**config.mk**
```make
export PLATFORM = asap7
export DESIGN_NAME = mem_burst_ctrl
export DESIGN_NICKNAME = d
export VERILOG_FILES = /design/src/rtl/mem_burst_ctrl.sv
export SDC_FILE = /design/constraint.sdc
export NUM_CORES = 1
export LEC_CHECK = 0
export ABC_AREA = 1
export CAP_MARGIN = 20
export CORE_AREA = 2 2 12.2 13.4
export CORNER = TC
export DETAILED_ROUTE_END_ITERATION = 8
export DIE_AREA = 0 0 14.2 15.4
export DONT_BUFFER_PORTS = 1
export PLACE_DENSITY = 0.54
export SYNTH_ARGS = -nofsm -noshare
export SYNTH_HDL_FRONTEND = slang
export SYNTH_SLANG_ARGS = --single-unit
```
**constraint.sdc**
```tcl
# times in ps, capacitances in fF
create_clock -name clk -period 560 [get_ports clk]
set_input_delay 28 -clock clk [delete_from_list [all_inputs] [get_ports clk]]
set_output_delay 28 -clock clk [all_outputs]
set_load 1 [all_outputs]
```
**src/rtl/mem_burst_ctrl.sv**
```systemverilog
// Two-requester round-robin burst sequencer in front of a single-port memory.
// Each granted burst is issued as one single-beat memory access per cycle.
module mem_burst_ctrl #(
  parameter int ADDR_W = 9,
  parameter int DATA_W = 32,
  parameter int LEN_W  = 4
) (
  input  logic              clk,
  input  logic              rst_n,
  input  logic              req_a,
  input  logic              req_b,
  input  logic              we_a,
  input  logic              we_b,
  input  logic [ADDR_W-1:0] addr_a,
  input  logic [ADDR_W-1:0] addr_b,
  input  logic [LEN_W-1:0]  len_a,
  input  logic [LEN_W-1:0]  len_b,
  input  logic [DATA_W-1:0] wdata_a,
  input  logic [DATA_W-1:0] wdata_b,
  output logic              gnt_a,
  output logic              gnt_b,
  output logic              ack_a,
  output logic              ack_b,
  output logic              done_a,
  output logic              done_b,
  output logic              rvalid_a,
  output logic              rvalid_b,
  output logic [DATA_W-1:0] rdata,
  output logic [ADDR_W-1:0] mem_addr,
  output logic [DATA_W-1:0] mem_wdata,
  output logic              mem_we,
  output logic              mem_burst_enable,
  input  logic [DATA_W-1:0] mem_rdata
);

  typedef enum logic [1:0] {IDLE, WRITE, READ} state_t;

  state_t              state;
  state_t              state_nxt;
  logic                owner;       // 0 = A, 1 = B
  logic                last_owner;
  logic                owner_nxt;
  logic [ADDR_W-1:0]   base;
  logic [LEN_W-1:0]    beat;
  logic [LEN_W-1:0]    limit;
  logic                grant_valid;
  logic                grant_b;
  logic                last_beat;

  // Ties go to whichever requester did not own the previous burst.
  assign grant_valid = req_a | req_b;
  assign grant_b     = req_b & (~req_a | ~last_owner);
  assign last_beat   = (beat == limit);
  assign owner_nxt   = (state == IDLE) ? grant_b : owner;

  assign rdata            = mem_rdata;
  assign mem_burst_enable = 1'b0;

  // NOTE: sequential state uses non-blocking assignments so every register
  // samples the pre-edge values of the others, independent of block order.
  always_ff @(posedge clk or negedge rst_n) begin
    if (!rst_n) state <= IDLE;
    else        state <= state_nxt;
  end

  always_comb begin
    state_nxt = state;
    case (state)
      IDLE: begin
        if (grant_valid) state_nxt = (grant_b ? we_b : we_a) ? WRITE : READ;
      end
      WRITE, READ: begin
        if (last_beat) state_nxt = IDLE;
      end
      default: state_nxt = IDLE;
    endcase
  end

  always_ff @(posedge clk or negedge rst_n) begin
    if (!rst_n) begin
      owner      <= 1'b0;
      last_owner <= 1'b1;
      base       <= '0;
      beat       <= '0;
      limit      <= '0;
      gnt_a      <= 1'b0;
      gnt_b      <= 1'b0;
      rvalid_a   <= 1'b0;
      rvalid_b   <= 1'b0;
    end else begin
      if (state == IDLE) begin
        if (grant_valid) begin
          owner      <= grant_b;
          last_owner <= grant_b;
          base       <= grant_b ? addr_b : addr_a;
          limit      <= grant_b ? len_b  : len_a;
          beat       <= '0;
        end
      end else begin
        beat <= last_beat ? '0 : beat + LEN_W'(1);
      end
      gnt_a    <= (state_nxt != IDLE) && !owner_nxt;
      gnt_b    <= (state_nxt != IDLE) &&  owner_nxt;
      // Memory answers one edge after the read beat, so the strobe carries
      // the owner of the beat, not the owner of the following cycle.
      rvalid_a <= (state == READ) && !owner;
      rvalid_b <= (state == READ) &&  owner;
    end
  end

  // NOTE: every output gets a default before the case so no latch is inferred.
  always_comb begin
    mem_addr  = '0;
    mem_wdata = '0;
    mem_we    = 1'b0;
    ack_a     = 1'b0;
    ack_b     = 1'b0;
    done_a    = 1'b0;
    done_b    = 1'b0;
    case (state)
      WRITE: begin
        mem_addr  = base + ADDR_W'(beat);
        mem_wdata = owner ? wdata_b : wdata_a;
        mem_we    = 1'b1;
        ack_a     = !owner;
        ack_b     =  owner;
        done_a    = last_beat && !owner;
        done_b    = last_beat &&  owner;
      end
      READ: begin
        mem_addr  = base + ADDR_W'(beat);
        done_a    = last_beat && !owner;
        done_b    = last_beat &&  owner;
      end
      default: ;
    endcase
  end

endmodule

```
---- Word-level counts from Yosys, hierarchy flattened ----
Index checks and enable logic that the tools add are counted.
W data, S select, Z words.
cells by class
  mux-type cells .......................... 19
  equality and inequality tests ........... 4
  add/subtract/negate cells ............... 2
  reductions and logical operators ........ 12
  bitwise gates (word level) .............. 5
operators with widths
  operator               count
  $mux W32               2
  $mux W9                2
  $mux W4                4
  $add A9 B4 Y9          1
  $mux W1                7
  $logic_and A1 B1 Y1    6
  $mux W2                3
  $add A4 B1 Y4 const B  1
  $eq A4 B4 Y1           1
  $pmux W2 S2            1
  $eq A2 B1 Y1 const B   1
  $eq A2 B2 Y1 const B   1
  $logic_not A1 Y1       2
  $logic_not A2 Y1       1
  $ne A2 B2 Y1 const B   1
  $not A1 Y1             2
  $or A1 B1 Y1           2
  $reduce_and A2 Y1      1
  $reduce_bool A2 Y1     1
  $reduce_or A2 Y1       1
  $and A1 B1 Y1          1
storage, ports and cells
  register bits after elaboration ......... 25
  logic and storage cells ................. 52
  output and inout port bits .............. 83
  input port bits ......................... 128

---- Depth between registers and ports, before layout ----
Gate-level depths: netlist (run 1).
  word-level depth ........................ 9
  mapped depth ............................ 9
  depth with buffers taken out ............ 8

---- Worst setup path before layout (run 1) ----
No wires, ideal clock.
  path type ............................... register to output
  start point ............................. reg beat[0]
  end point ............................... out mem_addr[7]
  stages on the path, launching flop included .. 10
  data required time ...................... 532.0 ps
  buffers on the path ..................... 1
  slack ................................... 276.2 ps
  arrival time ............................ 255.8 ps
  cells stage by stage .................... DFFASRHQNx1 > BUFx6f > OR2x2 > INVx1 > FAx1 > INVx1 > NAND3x1 > AOI21x1 > AO21x1 > NOR2x1
on the way
  word-level cells in the longest chain between the ends .. 2
ends and longest elaborated chain
  item                    line      source
  start, declared         44        logic [LEN_W-1:0] beat;
  start signal, assigned  100       beat <= last_beat ? '0 : beat + LEN_W'(1);
  $add A9 B4 Y9           122, 131
  $mux W9                 -
  end, declared           29        output logic [ADDR_W-1:0] mem_addr,
Every way passes these cells.

---- Worst setup path in the final report (run 1) ----
Same ends and word-level chain as after synthesis.

==> results.md, run 1 <==
- CTS tree: done
- GP Congestion: slightly above 0.5
- CP required: ~530 ps
- ANT nets after route: 0
- Final-report hold violation count: 0
- CP max stage cell: DFFASRHQNx1
- Pwr dens: approximately 11000 nW/um^2
- Core footprint: about 110 sq um
- Synthesized cell area: around 33 sq um
- Crit path max fanout: 8
- Floorplan row count: 41
- Startpoint Class: flop
- Final min period: 389 ps
- Max incr delay on CP: around 96 ps
- Cell depth of the worst setup path: 8
- CP arrival: approximately 360 ps
- Final instance area: between 30 and 40 sq um
- Fin. max-slew vios: 0
- Area grow syn2layout: 7.89%
- First DRT Iteration DRCs: 64
- Sequential element share of the synthesized area: around 28%
- Cells after DPL: between 300 and 400
- Mapped Avg Cell Area: around 0.13 sq um
- Placed Instance Area: 33.0 sq um
- Max-slew headroom: 49.9%
- Initial Util: slightly below 30%
- GRT M3 Usage: around 8.6%
- PnR Total Power: about 410 uW
- M2 Usage GRT: 9.16%
- DR WL M3: between 300 and 400 microns
- Worst R2R Path Depth: 6
- Max-Cap Viols: 0
- Global routing's busiest layer: M2
- Outcome: complete, no violations
- Buf/Inv on CP: 2
- Num Clock Sinks: 25
- FMAX: 2.57 GHz
- Fin nets: between 400 and 500
- Boundary pin count: 211
- Clk buf depth: 2
- WL M4: 192 microns
- Post-route DRC violation count: 0
- Die W: between 10 and 15 microns
- Die height: approximately 15 microns
- RSZ-0062 raised after global routing: no
- Final period util: a little over two thirds
- Mapped Cells: 265
- Worst skew pair latency: between 50 and 60 ps
- Post-DP HPWL: around 810 microns
- Clk_skew: just under 3 ps
- Total global routing overflow: 0
- Total CTS buffers: 3
- Routed vias: 2374
- Yosys reg bits: 25
- Worst r2r src: state[0]
- Resize count post-CTS: 0
- Layout cell share with drive strength beyond 1: 25.6%
- CP startpoint: beat[0]
- Port buffer count: 0
- Drt wl/cell: between 2 and 3 microns
- Largest net degree at the start of global routing: 34
- WL final: about 940 microns
- Post-CTS setup buffer count: 0
- Pre-antenna DRT Iters: 4
- Place WS: 232 ps
- Worst-Margin Slew: between 150 and 200 ps
- CP delay by family, top: flip-flops
- P_leak: around 0.021 uW
- Post-route setup TNS: 0 ps
- Routing usage on M4: under 10%
- GRT Resource Usage Total: 4.77%
- Distinct cell type count after synthesis: 33
- DR vias/cell: around 6.5
- Non-filler cells in the finished layout: about 360
- Cells along the critical path: OR2x2, INVx1, FAx1, INVx1, NAND3x1, AOI21x1, AO21x1, NOR2x1
- Htree depth: 1
- Critical Path Most Common Cell: INVx1
- M2 Wirelength: approximately 310 microns
- Number of global-route vias before repair: roughly 2300
- Finish-stage setup viols: 0
- Die area: 219 sq um
- Crit Path Class: reg -> out
- VDD IR max: 0.00226 V
- Hold Path Class: in -> async
- Yosys warning total: 1
- Reg clk slew, reported paths: roughly 27 ps
- First-pass GRT wire length: 1340 microns
- Setup WS post-layout: ~170 ps
- Clock root cell: BUFx4
- CTS Hold Bufs: 34
- ANT cells: 0
- Crit path capture type: output port
==> layer usage <==
layer	part of all wire (%)	vias to the layer above
M2	33	1212
M7	0	-
M3	40	206
M4	20	70
M6	0.32	0
M1	-	860
M5	5.9	26
==> placed cells by master, fill, tap and decap left out, drive strengths merged <==
cell type,count
XOR2,4
TIELO,1
DFFASRHQN,25
INV,35
AOI21,12
FA,1
OA211,4
BUF,39
OA21,4
NAND3,3
OR3,1
AND2,1
OR2,1
NOR2,27
XNOR2,7
NAND2,8
AO21,22
AO22,32
OA22,4
AND3,10
OAI22,12
OAI21,3
TIEHI,25
==> cell families (layout without fill, tap and decap cells) <==
group	count (synthesis)	count (layout)	synth area share, %
compound gates	93	93	33.3
buf+inv	82	74	16.2
simple gates	51	51	15.5
flops	25	25	28.5
xor+xnor	11	11	5.57
other cells	2	26	0.263
fa+ha+maj	1	1	0.613
==> area by class of cell <==
class	count	area [sq um]
multi-input combinational	156	18.3
tie	26	1.14
clock buffer	4	0.379
timing repair buffer	35	2.57
inverter	35	1.63
sequential	25	9.48
tap	82	2.39
fill	517	75.9
==> flip-flops by register name, summed over array words and instances, names as in the netlist <==
signal      cells
state           2
gnt_b           1
last_owner      1
owner           1
base            9
beat            4
rvalid_a        1
limit           4
gnt_a           1
rvalid_b        1
==> metrics by stage <==
stage,util [%],hold slack (ps)
after detailed placement,29.6,6.23
after floorplan,-,1.33
after global routing,32.1,2.38
after CTS,32.1,2.31
final,32.1,1.95
after global placement,29.6,6.87
==> worst paths after layout <==
| kind | to | slack, ps |
|---|---|---|
| max | mem_addr[7] | 171 |
| min reg2reg | rvalid_a | 70 |
| max in group asynchronous | last_owner | 504 |
| max reg2reg | base[3] | 258 |
| min in group clk | base[2] | 3 |
| min | base[3] | 2 |
==> Yosys cell counts (all sizes together) <==
cell type / number / area [sq um]
BUF: 47 / 3.76
INV: 35 / 1.63
AO22: 32 / 4.20
NOR2: 27 / 2.65
DFFASRHQN: 25 / 9.48
AO21: 22 / 1.94
AOI21: 12 / 1.40
OAI22: 12 / 1.75
AND3: 10 / 0.875
NAND2: 8 / 0.758
XNOR2: 7 / 1.20
OA211: 4 / 0.467
OA21: 4 / 0.408
OA22: 4 / 0.583
XOR2: 4 / 0.656
NAND3: 3 / 0.612
OAI21: 3 / 0.350
AND2: 1 / 0.0875
FA: 1 / 0.204
OR2: 1 / 0.0875
OR3: 1 / 0.0875
TIEHI: 1 / 0.0437
TIELO: 1 / 0.0437
==> where the power goes <==
group / internal (uW) / total, uW / switching (uW)
registers: 86.0 / 122 / 36.0
clock network: 11.5 / 27.6 / 16.1
logic: 114 / 260 / 146
total: 212 / 410 / 198
Power figures use the tool's default switching activity.
==> run 2: changes to the inputs <==
- ABC_AREA: 1 -> 0
- CORE_AREA: 2 2 12.2 13.4 -> 2 2 12.8 14
- DIE_AREA: 0 0 14.2 15.4 -> 0 0 14.8 16
- clock period: 560 -> 398 ps (I/O delays scaled with it)
==> run 2 against run 1 <==
Utilization is 1.1 points lower. Non-clock buffer count decreased by 9. Flip-flop and latch count unchanged. Register-to-register slack lost 150 ps. Sequential share of layout area is 1.9 points lower. Critical path depth fell by 2. Synthesized cell count up 22%. Cell count is 13% higher. Clock skew increased by 0.50 ps. Clock power grew 72%. Count of clock-buffer cells in the layout is the same. Critical path type unchanged. Critical endpoint is now mem_addr[4]. Largest cell class unchanged. Largest power group unchanged.
==> results.md, run 2 <==
- Worst r2r src: state[1]
- Max incr delay on CP: 83 ps (-13 ps)
- Port buffer count: 0 (unchanged)
- Reg2reg setup slack: 110 ps (-149 ps)
- Yosys reg bits: 25 (unchanged)
- Clock root cell: BUFx4
- ANT cells: 0 (unchanged)
- XOR/XNOR Fraction of Synth Area: 5.65% (+0.088 points)
- Synth top area share: 25.5% (-3.0 points)
- Initial Util: 29.8% (about the same)
- Total global routing overflow: 0 (unchanged)
- Most frequent cell after synthesis: AND2x2
- CP required: 378 ps (-154 ps)
- Fin. max-slew vios: 0 (unchanged)
- Place WS: 88.4 ps (-143 ps)
- Number of global-route vias before repair: 2559 (+13%)
- Top_reg_cell synth: DFFASRHQNx1
- Top reg by flops: base
- Largest net degree at the start of global routing: 39 (+15%)
- Max-Cap Viols: 0 (unchanged)
- Post-DP HPWL: 854 microns (+5.8%)
- Final-report hold violation count: 0 (unchanged)
- Yosys warning total: 1 (unchanged)
- Crit path capture type: output port
- GRT Resource Usage Total: 4.89% (+0.12 points)
- Drt wl/cell: 2.56 microns (-1.1%)
- Critical Path Most Common Cell: MAJx2
- P_leak: 0.0285 uW (+34%)
- Main combinational cell family by area after synthesis: simple AND/OR/NAND/NOR gates
- WL final: 1050 microns (+11%)
- Final period util: a little over nine tenths
- First-pass GRT wire length: 1480 microns (+11%)
- Worst-Margin Slew: 220 ps (+59.3 ps)
- Cells along the critical path: INVx1, FAx1, MAJx2, MAJx2, XOR2x2, AND2x2
- Layout cell share with drive strength beyond 1: 49.5% (+24 points)
- Setup WS post-layout: 24.2 ps (-146 ps)
- Largest regs: base x9, beat x4, limit x4
- Die height: 16 microns (+3.9%)
- First DRT Iteration DRCs: 118 (+84%)
- Max-slew headroom: 31.4% (-19 points)
- Final min period: approximately 370 ps
- Hold WS: 1.72 ps (-0.238 ps)
- GP Congestion: 0.528 (+1.8%)
- CTS tree: done
- Mapped Avg Cell Area: 0.115 sq um (-8.7%)
- ANT nets after route: 0 (unchanged)
- Reg clk slew, reported paths: 28 ps (about the same)
- Max reg flops: 9 (unchanged)
- Area grow syn2layout: 4.08%
- Post-route DRC violation count: 0 (unchanged)
- Clk_skew: 3.40 ps (+0.504 ps)
- Die area: 237 sq um (+8.3%)
- Min-delay src: addr_a[5]
- Core footprint: 125 sq um (+12%)
- CP max stage cell: DFFASRHQNx1
- Worst R2R Path Depth: 3 (-3)
- Pwr dens: 16800 nW/um^2 (+47%)
- Post-synthesis simple-gate area fraction: 27.1% (+12 points)
- Pre-antenna DRT Iters: 4 (unchanged)
- Post-route setup TNS: 0 ps (unchanged)
- Routed vias: 2724 (+15%)
- Worst Hold Endpoint: base[5]
- Top cells by area, synth: DFFASRHQNx1, AND2x2, AO21x1
- DR vias/cell: 6.66 (+1.8%)
- Boundary pin count: 211 (unchanged)
- Post-synth ARST share: 100% (unchanged)
- VDD IR max: 0.00421 V (+86%)
- Startpoint Class: flop
- Sequential element share of the synthesized area: 25.5% (-3.0 points)
- Floorplan row count: 43 (+4.9%)
- Most frequent cells in the layout: AND2x2, AO21x1, DFFASRHQNx1, TIEHIx1, BUFx2
- Fin nets: 453 (+10%)
- Htree depth: 1 (unchanged)
- R2R Path End: base[4]
- Finish-stage setup viols: 0 (unchanged)
- CP arrival: 354 ps (-8 ps)
- WHS Path Cells: 3
- Worst skew pair latency: 55 ps (about the same)
- Outcome: complete, no violations
- Crit Path Class: reg -> out
- Area leader, netlist: DFFASRHQNx1
- Commonest cells in the netlist: AND2x2, AO21x1, BUFx2
- Clk buf depth: 2 (unchanged)
- PnR Total Power: 651 uW (+59%)
- Post-layout util: 31.0% (-1.1 points)
- Num Clock Sinks: 25 (unchanged)
- Synthesized-area fraction occupied by adder cells: 1.26% (+0.64 points)
- Crit path max fanout: 9 (+1)
- Hold Path Class: in -> reg
- RSZ-0062 raised after global routing: no
- Most common cell after layout, fill and taps aside: AND2x2
- Synthesized cell area: 37.1 sq um (+12%)
- Distinct cell type count after synthesis: 32 (-3.0%)
- FMAX: roughly 2.7 GHz
- Compound-Gate Fraction of Synth Area: 26.5% (-6.8 points)
- Total CTS buffers: 3 (unchanged)
- Die W: 14.8 microns (+4.2%)
- Post-CTS setup buffer count: 0 (unchanged)
- Mapped Cells: 324 (+22%)
[run 2: area by class of cell]
cell class	count	area [sq um]
multi-input cells	228	22.5
tie cells	26	1.14
flip-flops and latches	25	9.48
fillers	610	86.1
repair buffers	26	1.91
inverters	14	0.642
well taps	86	2.51
clock buffers	4	0.510
[run 2: worst max path at each step]
stage | start | end | slack, ps | cells past startpoint
global placement | beat[1] | mem_addr[4] | 92 | 6
global route | beat[1] | mem_addr[4] | 13 | 6
floorplan | beat[1] | mem_addr[4] | 105 | 6
CTS | beat[1] | mem_addr[4] | 25 | 6
detailed placement | beat[1] | mem_addr[4] | 88 | 6
finish | beat[1] | mem_addr[4] | 24 | 6
[run 2: critical path, delay by kind of cell, from the launching register on]
family	cells	cell delay (ps)
flip-flops	1	83
buffers and inverters	1	36
XOR/XNOR	1	41
AND/OR/NAND/NOR	1	20
adder cells (fa/ha/maj)	3	114
[run 2: repair_timing]
action                                 in CTS  in global routing
endpoints found under the hold margin      42                  0
gates resized for setup                     0                  0
hold buffers                               25                  0
[run 2: per-stage QoR]
stage | instance area (sq um) | instances
2_1_floorplan | 38.2 | 348
3_3_place_gp | 36.3 | 380
3_5_place_dp | 36.3 | 380
4_1_cts | 38.7 | 409
5_1_grt | 38.7 | 409
6_report | 38.7 | 409
[run 2: kinds of logic (layout without fill, tap and decap cells)]
group,Yosys count,after routing
AND/OR/NAND/NOR,114,114
XOR/XNOR,13,13
AO/OA/AOI/OAI,98,98
buffers and inverters,69,44
adder cells (fa/ha/maj),3,3
other,2,26
flip-flops,25,25
[run 2: layer usage]
metal,GRT usage [%],wire [microns]
M5,1.93,59
M6,0.239,3
M2,10.1,371
M4,3.39,204
M7,0,0
M3,8.61,408
[run 2: where the power goes]
group	switching (uW)	leakage, uW	internal (uW)
registers	54.0	0.00440	124
clock network	23.3	0.000665	24.3
logic	194	0.0235	231
total	271	0.0285	380
==> run 3: changes to the inputs <==
- CORE_AREA: 2 2 12.8 14 -> 2 2 12 13.2
- DIE_AREA: 0 0 14.8 16 -> 0 0 14 15.2
- PLACE_DENSITY: 0.54 -> 0.59
==> run 3 against run 2 <==
Worst setup slack improved by 3.2 ps. Sequential power about the same. Die area decreased by 10%. Register-to-register slack hardly changed. Hold slack gained 1.8 ps. Clock power down 19%.
==> results.md, run 3 (same netlist as run 2, synthesis figures left out) <==
- R2R Path End: limit[0]
- First DRT Iteration DRCs: 85 (-28%)
- M2 Wirelength: 343 microns (-7.5%)
- Pwr dens: 16800 nW/um^2 (-0.40%)
- Finish-stage setup viols: 0 (unchanged)
- WL final: 1040 microns (-1.1%)
- Total global routing overflow: 0 (unchanged)
- Final-report hold violation count: 0 (unchanged)
- Hold Path Class: in -> reg
- VDD IR max: 0.00436 V (+3.6%)
- WHS Path Cells: 3 (unchanged)
- Num Clock Sinks: 25 (unchanged)
- Post-DP HPWL: 854 microns (about the same)
- Worst R2R Path Depth: 3 (unchanged)
- Clk_skew: 2.86 ps (-0.540 ps)
- Most frequent cells in the layout: AND2x2, AO21x1, BUFx2, DFFASRHQNx1, TIEHIx1
- CP startpoint: beat[1]
- Crit Path Class: reg -> out
- Boundary pin count: 211 (unchanged)
- Drt wl/cell: 2.57 microns (+0.42%)
- Worst r2r src: state[0]
- Crit path max fanout: 9 (unchanged)
- Largest regs: base x9, beat x4, limit x4
- CP required: 378 ps (about the same)
- Routed vias: 2754 (+1.1%)
- Reg clk slew, reported paths: 26 ps (about the same)
- Clk buf depth: 2 (unchanged)
- ANT cells: 0 (unchanged)
- GRT Resource Usage Total: 5.51% (+0.62 points)
- Fill cells: 532 (-13%)
- Post-route setup TNS: 0 ps (unchanged)
- Reg2reg setup slack: 111 ps (about the same)
- First-pass GRT wire length: 1500 microns (+1.1%)
- Post-layout util: 35.7% (+4.8 points)
- CP arrival: 351 ps (-3 ps)
- Max reg flops: 9 (unchanged)
- Most common cell after layout, fill and taps aside: AND2x2
- Die area: 213 sq um (-10%)
- Hold WS: 3.53 ps (+1.82 ps)
- Area grow syn2layout: 3.26%
- P_leak: 0.0283 uW (-0.84%)
- Fin nets: 453 (unchanged)
- PnR Total Power: 643 uW (-1.2%)
- Core footprint: 107 sq um (-14%)
- Htree depth: 1 (unchanged)
- Outcome: complete, no violations
- Worst Hold Endpoint: limit[3]
- Fin. max-slew vios: 0 (unchanged)
- Layout cell share with drive strength beyond 1: 49.5% (unchanged)
- Number of global-route vias before repair: 2576 (+0.66%)
- Max-slew headroom: 32.5% (+1.2 points)
- Min-delay src: len_a[3]
- Crit path capture type: output port
- Pre-antenna DRT Iters: 3 (-1)
- Final instance area: 38.3 sq um (-0.79%)
- Worst skew pair latency: 54 ps (about the same)
- Max-Cap Viols: 0 (unchanged)
- CTS tree: done
- Startpoint Class: flop
- Total CTS buffers: 3 (unchanged)
- FMAX: 2.70 GHz (+0.86%)
- DR vias/cell: 6.83 (+2.6%)
- Die W: 14 microns (-5.4%)
- WL M4: 213 microns (+4.4%)
- Post-route DRC violation count: 0 (unchanged)
- Placed Instance Area: 36.1 sq um (-0.48%)
- Largest net degree at the start of global routing: 39 (unchanged)
- Initial Util: 34.6% (+4.8 points)
- Worst-Margin Slew: 216 ps (-3.69 ps)
- RSZ-0062 raised after global routing: no
- Top reg by flops: base
- ANT nets after route: 0 (unchanged)
- Final min period: 371 ps (-3.20 ps)
- DR WL M3: 404 microns (-0.98%)
- Clock root cell: BUFx4
- Resize count post-CTS: 0 (unchanged)
- Final period util: 93.1% (-0.80 points)
- Port buffer count: 0 (unchanged)
- Floorplan row count: 40 (-7.0%)
- Die height: 15.2 microns (-5.0%)
- GP Congestion: 0.523 (-0.87%)
[run 3: cell count changes in the layout (fill, tap and decap cells not counted)]
cell and delta:
BUFx10 -1, BUFx2 +1
[run 3: power by group]
group / switching, uW / total (uW) / internal (uW)
clock: 22.4 / 38.6 / 16.2
sequential: 53.7 / 178 / 124
combinational: 195 / 426 / 231
[run 3: critical path, cell delays in order, from the launching register on]
cell,delay [ps]
DFFASRHQNx1,82
INVx1,36
FAx1,36
MAJx2,36
MAJx2,42
XOR2x2,41
AND2x2,21
[run 3: stage by stage]
stage	worst slack [ps]	cells
3_3_place_gp	92.7	374
6_report	27.4	403
2_1_floorplan	105	348
4_1_cts	27.1	403
5_1_grt	14.2	403
3_5_place_dp	90.0	374
[run 3: area by class of cell]
cell class	instances	area (sq um)	share of cell area [%]
well taps	80	2.33	6.08
inverters	14	0.642	1.67
flip-flops and latches	25	9.48	24.7
repair buffers	26	1.91	4.98
clock buffers	4	0.379	0.989
tie cells	26	1.14	2.97
multi-input cells	228	22.5	58.6
[run 3: how the worst max path moves through the flow]
stage,slack (ps),depth (start not counted),endpoint
after floorplan,105,6,mem_addr[4]
after global placement,93,6,mem_addr[4]
after detailed placement,90,6,mem_addr[4]
after CTS,27,6,mem_addr[4]
after global routing,14,6,mem_addr[4]
final,27,6,mem_addr[4]
[run 3: metal layers]
layer  vias up  global-route usage [%]  part of all wire (%)
M5          22                    2.35                   6.9
M6           0                   0.342                  0.19
M7           -                       0                     0
M4          79                    4.33                    21
M1        1012                       -                     -
M2        1384                    11.1                    33
M3         257                    9.46                    39
[run 3: repair_timing]
action	in CTS	in global routing
hold buffers	25	0
hold endpoints to repair	43	0
setup buffers	0	0
